`src/rtl/cpu_pkg.sv`:
```
`default_nettype none
// ============================================================================
// Module      : cpu_pkg
// Description : Shared types and constants for the instruction-memory path:
//               responder FSM state encoding, instruction width, opcode
//               field bounds and the data value returned on a fault.
// Revision    : 1.0 - initial release
// ============================================================================
package cpu_pkg;

    localparam int INSTR_W   = 32;
    localparam int OPCODE_HI = 31;
    localparam int OPCODE_LO = 26;
    localparam int OPCODE_W  = OPCODE_HI - OPCODE_LO + 1;

    // Data driven on rsp_data whenever a response carries rsp_err=1
    localparam logic [INSTR_W-1:0] ERR_DATA = '0;

    typedef enum logic [1:0] {
        ST_IDLE = 2'd0,
        ST_WAIT = 2'd1,
        ST_RESP = 2'd2
    } state_t;

endpackage : cpu_pkg
`default_nettype wire

```
`src/rtl/imem_array.sv`:
```
`default_nettype none
// ============================================================================
// Module      : imem_array
// Description : Word-organised instruction store. Synchronous write,
//               combinational read. Contents are deliberately not reset so a
//               loaded program survives a responder reset.
// Ports       : clk    - clock
//               we     - write enable (already qualified by the caller)
//               waddr  - write word index
//               wdata  - write data
//               raddr  - read word index
//               rdata  - read data (combinational)
// Revision    : 1.0 - initial release
// ============================================================================
module imem_array
    import cpu_pkg::*;
#(
    parameter int DEPTH_WORDS = 64,
    parameter int ADDR_W      = $clog2(DEPTH_WORDS)
) (
    input  logic               clk,
    input  logic               we,
    input  logic [ADDR_W-1:0]  waddr,
    input  logic [INSTR_W-1:0] wdata,
    input  logic [ADDR_W-1:0]  raddr,
    output logic [INSTR_W-1:0] rdata
);

    logic [INSTR_W-1:0] r_mem [DEPTH_WORDS];

    always_ff @(posedge clk) begin
        if (we) begin
            r_mem[waddr] <= wdata;
        end
    end

    assign rdata = r_mem[raddr];

endmodule : imem_array
`default_nettype wire

```
`src/rtl/imem_responder.sv`:
```
`default_nettype none
// ============================================================================
// Module      : imem_responder
// Description : Instruction-fetch responder with a fixed number of wait
//               states. One request outstanding at a time; misaligned or
//               out-of-range fetches return ERR_DATA with rsp_err set after
//               the same latency as a good fetch. A program-load port writes
//               the array while the responder is idle.
// Ports       : clk                - clock, rising edge
//               rst_n              - synchronous active-low reset
//               req_valid/req_addr - fetch request (byte address)
//               req_ready          - request accepted this cycle when high
//               rsp_valid/rsp_data/rsp_err - response, held until rsp_ready
//               rsp_ready          - response handshake from the CPU
//               opcode             - opcode field of last accepted response
//               load_en/load_addr/load_data - program-load write port
// Revision    : 1.0 - initial release
// ============================================================================
module imem_responder
    import cpu_pkg::*;
#(
    parameter int DEPTH_WORDS = 64,
    parameter int WAIT_CYCLES = 2
) (
    input  logic                clk,
    input  logic                rst_n,
    input  logic                req_valid,
    input  logic [INSTR_W-1:0]  req_addr,
    output logic                req_ready,
    output logic                rsp_valid,
    output logic [INSTR_W-1:0]  rsp_data,
    output logic                rsp_err,
    input  logic                rsp_ready,
    output logic [OPCODE_W-1:0] opcode,
    input  logic                load_en,
    input  logic [INSTR_W-1:0]  load_addr,
    input  logic [INSTR_W-1:0]  load_data
);

    localparam int         c_addr_w   = $clog2(DEPTH_WORDS);
    // Counter preload; with no wait states the WAIT state is never entered
    localparam logic [3:0] c_cnt_init = (WAIT_CYCLES == 0) ? 4'd0 : 4'(WAIT_CYCLES - 1);

    state_t                r_state;
    state_t                w_state_nxt;
    logic [3:0]            r_cnt;
    logic [3:0]            w_cnt_nxt;
    logic [c_addr_w-1:0]   r_idx;
    logic                  r_err;
    logic [OPCODE_W-1:0]   r_opcode;

    logic                  w_accept;
    logic                  w_req_bad;
    logic                  w_load_ok;
    logic                  w_we;
    logic [INSTR_W-1:0]    w_rdata;

    // A word index beyond the array is a fault, never a wrap-around
    assign w_req_bad = (req_addr[1:0] != 2'b00)
                     || (req_addr[INSTR_W-1:2] >= 30'(DEPTH_WORDS));
    assign w_load_ok = (load_addr[1:0] == 2'b00)
                     && (load_addr[INSTR_W-1:2] < 30'(DEPTH_WORDS));

    assign w_accept  = (r_state == ST_IDLE) && req_valid;
    // Reset outranks a load in the same cycle
    assign w_we      = rst_n && (r_state == ST_IDLE) && load_en && w_load_ok;

    imem_array #(
        .DEPTH_WORDS (DEPTH_WORDS),
        .ADDR_W      (c_addr_w)
    ) u_array (
        .clk   (clk),
        .we    (w_we),
        .waddr (load_addr[c_addr_w+1:2]),
        .wdata (load_data),
        .raddr (r_idx),
        .rdata (w_rdata)
    );

    always_comb begin
        w_state_nxt = r_state;
        w_cnt_nxt   = r_cnt;
        case (r_state)
            ST_IDLE: begin
                if (req_valid) begin
                    w_state_nxt = (WAIT_CYCLES == 0) ? ST_RESP : ST_WAIT;
                    w_cnt_nxt   = c_cnt_init;
                end
            end
            ST_WAIT: begin
                if (r_cnt == 4'd0) begin
                    w_state_nxt = ST_RESP;
                end else begin
                    w_cnt_nxt = r_cnt - 4'd1;
                end
            end
            ST_RESP: begin
                if (rsp_ready) begin
                    w_state_nxt = ST_IDLE;
                end
            end
            default: begin
                w_state_nxt = ST_IDLE;
            end
        endcase
    end

    always_ff @(posedge clk) begin
        if (!rst_n) begin
            r_state  <= ST_IDLE;
            r_cnt    <= 4'd0;
            r_idx    <= '0;
            r_err    <= 1'b0;
            r_opcode <= '0;
        end else begin
            r_state <= w_state_nxt;
            r_cnt   <= w_cnt_nxt;
            if (w_accept) begin
                r_idx <= req_addr[c_addr_w+1:2];
                r_err <= w_req_bad;
            end
            if ((r_state == ST_RESP) && rsp_ready) begin
                r_opcode <= rsp_data[OPCODE_HI:OPCODE_LO];
            end
        end
    end

    // The array cannot be written outside IDLE, so a combinational read of
    // the latched index stays stable for the whole RESP phase and already
    // reflects a load that landed on the accepting edge.
    assign req_ready = (r_state == ST_IDLE);
    assign rsp_valid = (r_state == ST_RESP);
    assign rsp_err   = (r_state == ST_RESP) && r_err;
    assign rsp_data  = ((r_state == ST_RESP) && !r_err) ? w_rdata : ERR_DATA;
    assign opcode    = r_opcode;

endmodule : imem_responder
`default_nettype wire

```
`config.mk`:
```
export PLATFORM = asap7
export DESIGN_NAME = imem_responder
export DESIGN_NICKNAME = d
export VERILOG_FILES = /design/src/rtl/cpu_pkg.sv /design/src/rtl/imem_array.sv /design/src/rtl/imem_responder.sv
export SDC_FILE = /design/constraint.sdc
export NUM_CORES = 2
export LEC_CHECK = 0
export BUFFER_PORTS_ARGS = -buffer_cell BUFx4_ASAP7_75t_R
export CORE_MARGIN = 1.2
export CORE_UTILIZATION = 55
export CORNER = BC
export CTS_BUF_LIST = BUFx4_ASAP7_75t_R
export CTS_CLUSTER_DIAMETER = 40
export CTS_CLUSTER_SIZE = 28
export DETAILED_ROUTE_END_ITERATION = 10
export PLACE_DENSITY = 0.73
export SLEW_MARGIN = 20
export SYNTH_ARGS = -nofsm -noshare
export SYNTH_HDL_FRONTEND = slang
export SYNTH_SLANG_ARGS = --single-unit
```
`constraint.sdc`:
```
# times in ps, capacitances in fF
create_clock -name clk -period 364 [get_ports clk]
set_clock_uncertainty 15 [all_clocks]
set_input_delay 72.8 -clock clk [delete_from_list [all_inputs] [get_ports clk]]
set_output_delay 72.8 -clock clk [all_outputs]
set_load 1 [all_outputs]
```
==> results by group <==
Outcome
  – Status: complete, but fails checks
  – Failing checks: negative setup slack

Layout
  – Diodes inserted: 0
  – Share of cells above drive strength 1: 40.8%
  – Finished Layout Cells: 12,000
  – Area Overhead vs Synth: 3.20%
  – Nets@finish: 11,500

Detailed routing
  – DRC Markers: 0
  – Routed M2 length: 13,500 um
  – DR WL M4: 5450 um
  – WL/cell: 3.19 um
  – Final wirelength: 38,200 um
  – Via count: 104,000
  – Antenna Nets Post-Route: 0
  – Max Used Layer: M6
  – Pre-antenna DRT Iters: 6
  – M3 Routed Length: 18,100 um
  – Drt via density: 8.66
  – DR iter-0 viols: 2,399

Clock network
  – CTS tree: done
  – CTS Sinks: 2,073
  – Reg clk slew, reported paths: 37 ps
  – H-tree depth: 3
  – CTS Buf Count: 84
  – Root Buffer Master: BUFx4
  – Skew-Pair Late Insertion Delay: 106 ps
  – Clk buf depth: 3

Timing
  – Pin slew with the least headroom to its limit: 236 ps
  – Final Cycle Share: 138%
  – Final hold vios: 0
  – Final Critical Period: 504 ps
  – Max Slew Vio Count: 0
  – Worst hold margin: 10.3 ps
  – Setup TNS: -4130 ps
  – Peak Freq: 1.98 GHz
  – Worst slew margin: 26.1%
  – Setup violators final: 32
  – Unrepaired setup endpoints after global routing: yes
  – Worst setup margin: -140 ps

Power and ir drop
  – VDD IR max: 3680 uV
  – Total power: 14.4 mW
  – P per Cell Area: 9520 mW/mm^2
  – Pleak: 1190 nW

Yosys
  – Cells after Synth: 11,300
  – Syn avg cell area: 0.130 sq um
  – Post-synth cell types: 33
  – Top FF cell, synth: DFFHQNx1
  – Most frequent cells after synthesis: NAND2x1, OA21x2, DFFHQNx1, OA211x2, INVx1
  – Syn Nets: 11,400
  – Post-Syn Area: 0.00146 sq mm
  – #FFs+latches synth: 2,073
  – Largest cells by area after synthesis: DFFHQNx1, NAND2x1, OA21x2
  – Top cell type's share of synthesized area: 41.3%
  – Post-synth top area cell: DFFHQNx1
  – YS warnings: 1
  – Most numerous cell in the Yosys netlist: NAND2x1
  – Sequential fraction of the synthesis area: 41.3%
  – Fraction of registers with async set/reset: 0%

Critical path
  – Critical path cell sequence: BUFx6f > BUFx6f > BUFx12f > NAND2x1 > OA211x2 > OR3x1 > AND3x1 > OA21x2 > AO21x1 > AO32x2 > BUFx4
  – Startpoint Class: flop
  – Crit path required time: 276 ps
  – Crit path capture type: primary output
  – Critical Path Max Stage Delay: 64 ps
  – CP max stage cell: DFFHQNx3
  – R2R cell count: 9
  – Most frequent CP cell: BUFx6f
  – Critical path class: reg2out
  – Crit path max fanout: 18
  – Critical path arrival: 416 ps

Place
  – IO buf count: 141
  – Gpl congestion: 0.613
  – Placed wire-length estimate: 25,500 um
  – Placed insts: 11,700

Floorplan
  – Placeable Area: 0.00264 sq mm
  – Ports: 142
  – Area of the die: 0.00292 sq mm
  – Die Span Y: 54.0 um
  – Starting Density: 55.4%
  – DIE WIDTH: 54.0 um
  – Floorplan row count: 190

Global route
  – Total GRT Usage: 14.9%
  – Largest net degree at the start of global routing: 65
  – Remaining Overflow, GRT: 0
  – First-pass GRT wire length: 53,900 um
  – Vias in the first global route: 87,600

Flow run
  – Max Cap Viol: 0

Hold path
  – WHS Path Cells: 3
  – Hold WC Path Type: in2reg
## layout make-up
type | instances | area (sq um)
inverters | 800 | 35.3
clock buffers | 115 | 11.7
multi-input cells | 7273 | 703
repair buffers | 1130 | 139
clock inverters | 4 | 0.773
repair inverters | 1 | 0.0875
flip-flops and latches | 2073 | 605
well taps | 572 | 16.7
fillers | 13000 | 1130
## registers in the layout, indices dropped and copies added, names as in the netlist, named ones only
register       flops
r_idx              6
r_err              1
r_state            2
u_array.r_mem   2048
opcode             6
r_cnt              4
## worst max-delay path: cells and delay by family (launching register included)
| family | cells | cell delay (ps) |
|---|---|---|
| flops | 1 | 64 |
| simple gates | 3 | 40 |
| buf+inv | 4 | 85 |
| compound gates | 4 | 104 |
## cells in the final DEF, fill, tap and decap left out, drive strengths merged, types with 5 or more instances in the layout
cell	count
AO32	18
AND4	18
OR3	462
AND2	177
DFFHQN	2073
OR4	38
OA211	880
NAND2	2856
AND3	143
OA21	2118
INV	804
NAND3	6
BUF	1245
OR2	97
AOI211	28
OA33	12
OR5	9
AO33	5
AO21	334
AOI21	26
OAI21	26
OAI22	6
## final timing paths
path | slack [ps] | startpoint | to
worst max-delay path | -140 | flop | rsp_data[19]
worst max register to register | 2 | r_state[0]$_SDFFE_PN0P_ | u_array.r_mem[47][22]$_DFFE_PP_
worst min-delay path | 10 | load_data[30] | u_array.r_mem[48][30]$_DFFE_PP_
worst min register to register | 31 | u_array.r_mem[59][0]$_DFFE_PP_ | u_array.r_mem[59][0]$_DFFE_PP_
## cells by family after synthesis
| kind of cell | share of synthesized area, % |
|---|---|
| flip-flops | 41.3 |
| AND/OR/NAND/NOR | 22.9 |
| AO/OA/AOI/OAI | 25.0 |
| buffers and inverters | 10.8 |
## metrics by stage
stage	worst slack, ps	utilization (%)	area, sq um
after floorplan	33.0	-	1460
after global placement	-29.2	55.5	1470
after detailed placement	-27.9	55.5	1470
after CTS	-143	56.7	1500
after global routing	-155	57.2	1510
final	-140	57.2	1510
## what timing repair did
| item | CTS | global route |
|---|---|---|
| hold buffers | 88 | 5 |
| pin swaps | 31 | 114 |
| hold endpoints to repair | 702 | 36 |
| resized for setup | 202 | 116 |
| cloned | 21 | 20 |
| setup buffers | 20 | 30 |
| setup endpoints to repair | 32 | 32 |
## power breakdown
group | leakage [nW] | switching, mW | internal [mW] | total, mW
clock network | 9.23 | 2.58 | 0.781 | 3.36
registers | 257 | 0.0112 | 8.53 | 8.54
logic | 919 | 1.28 | 1.20 | 2.48
total | 1190 | 3.88 | 10.5 | 14.4
## per-layer routing
layer  vias up  track usage, %
M7           -               0
M6           0               0
M5           4            2.77
M4         567            3.88
M3        7958            30.0
M2       57800            36.1
M1       37300               -
No activity file was read; power rests on OpenSTA's default activity.
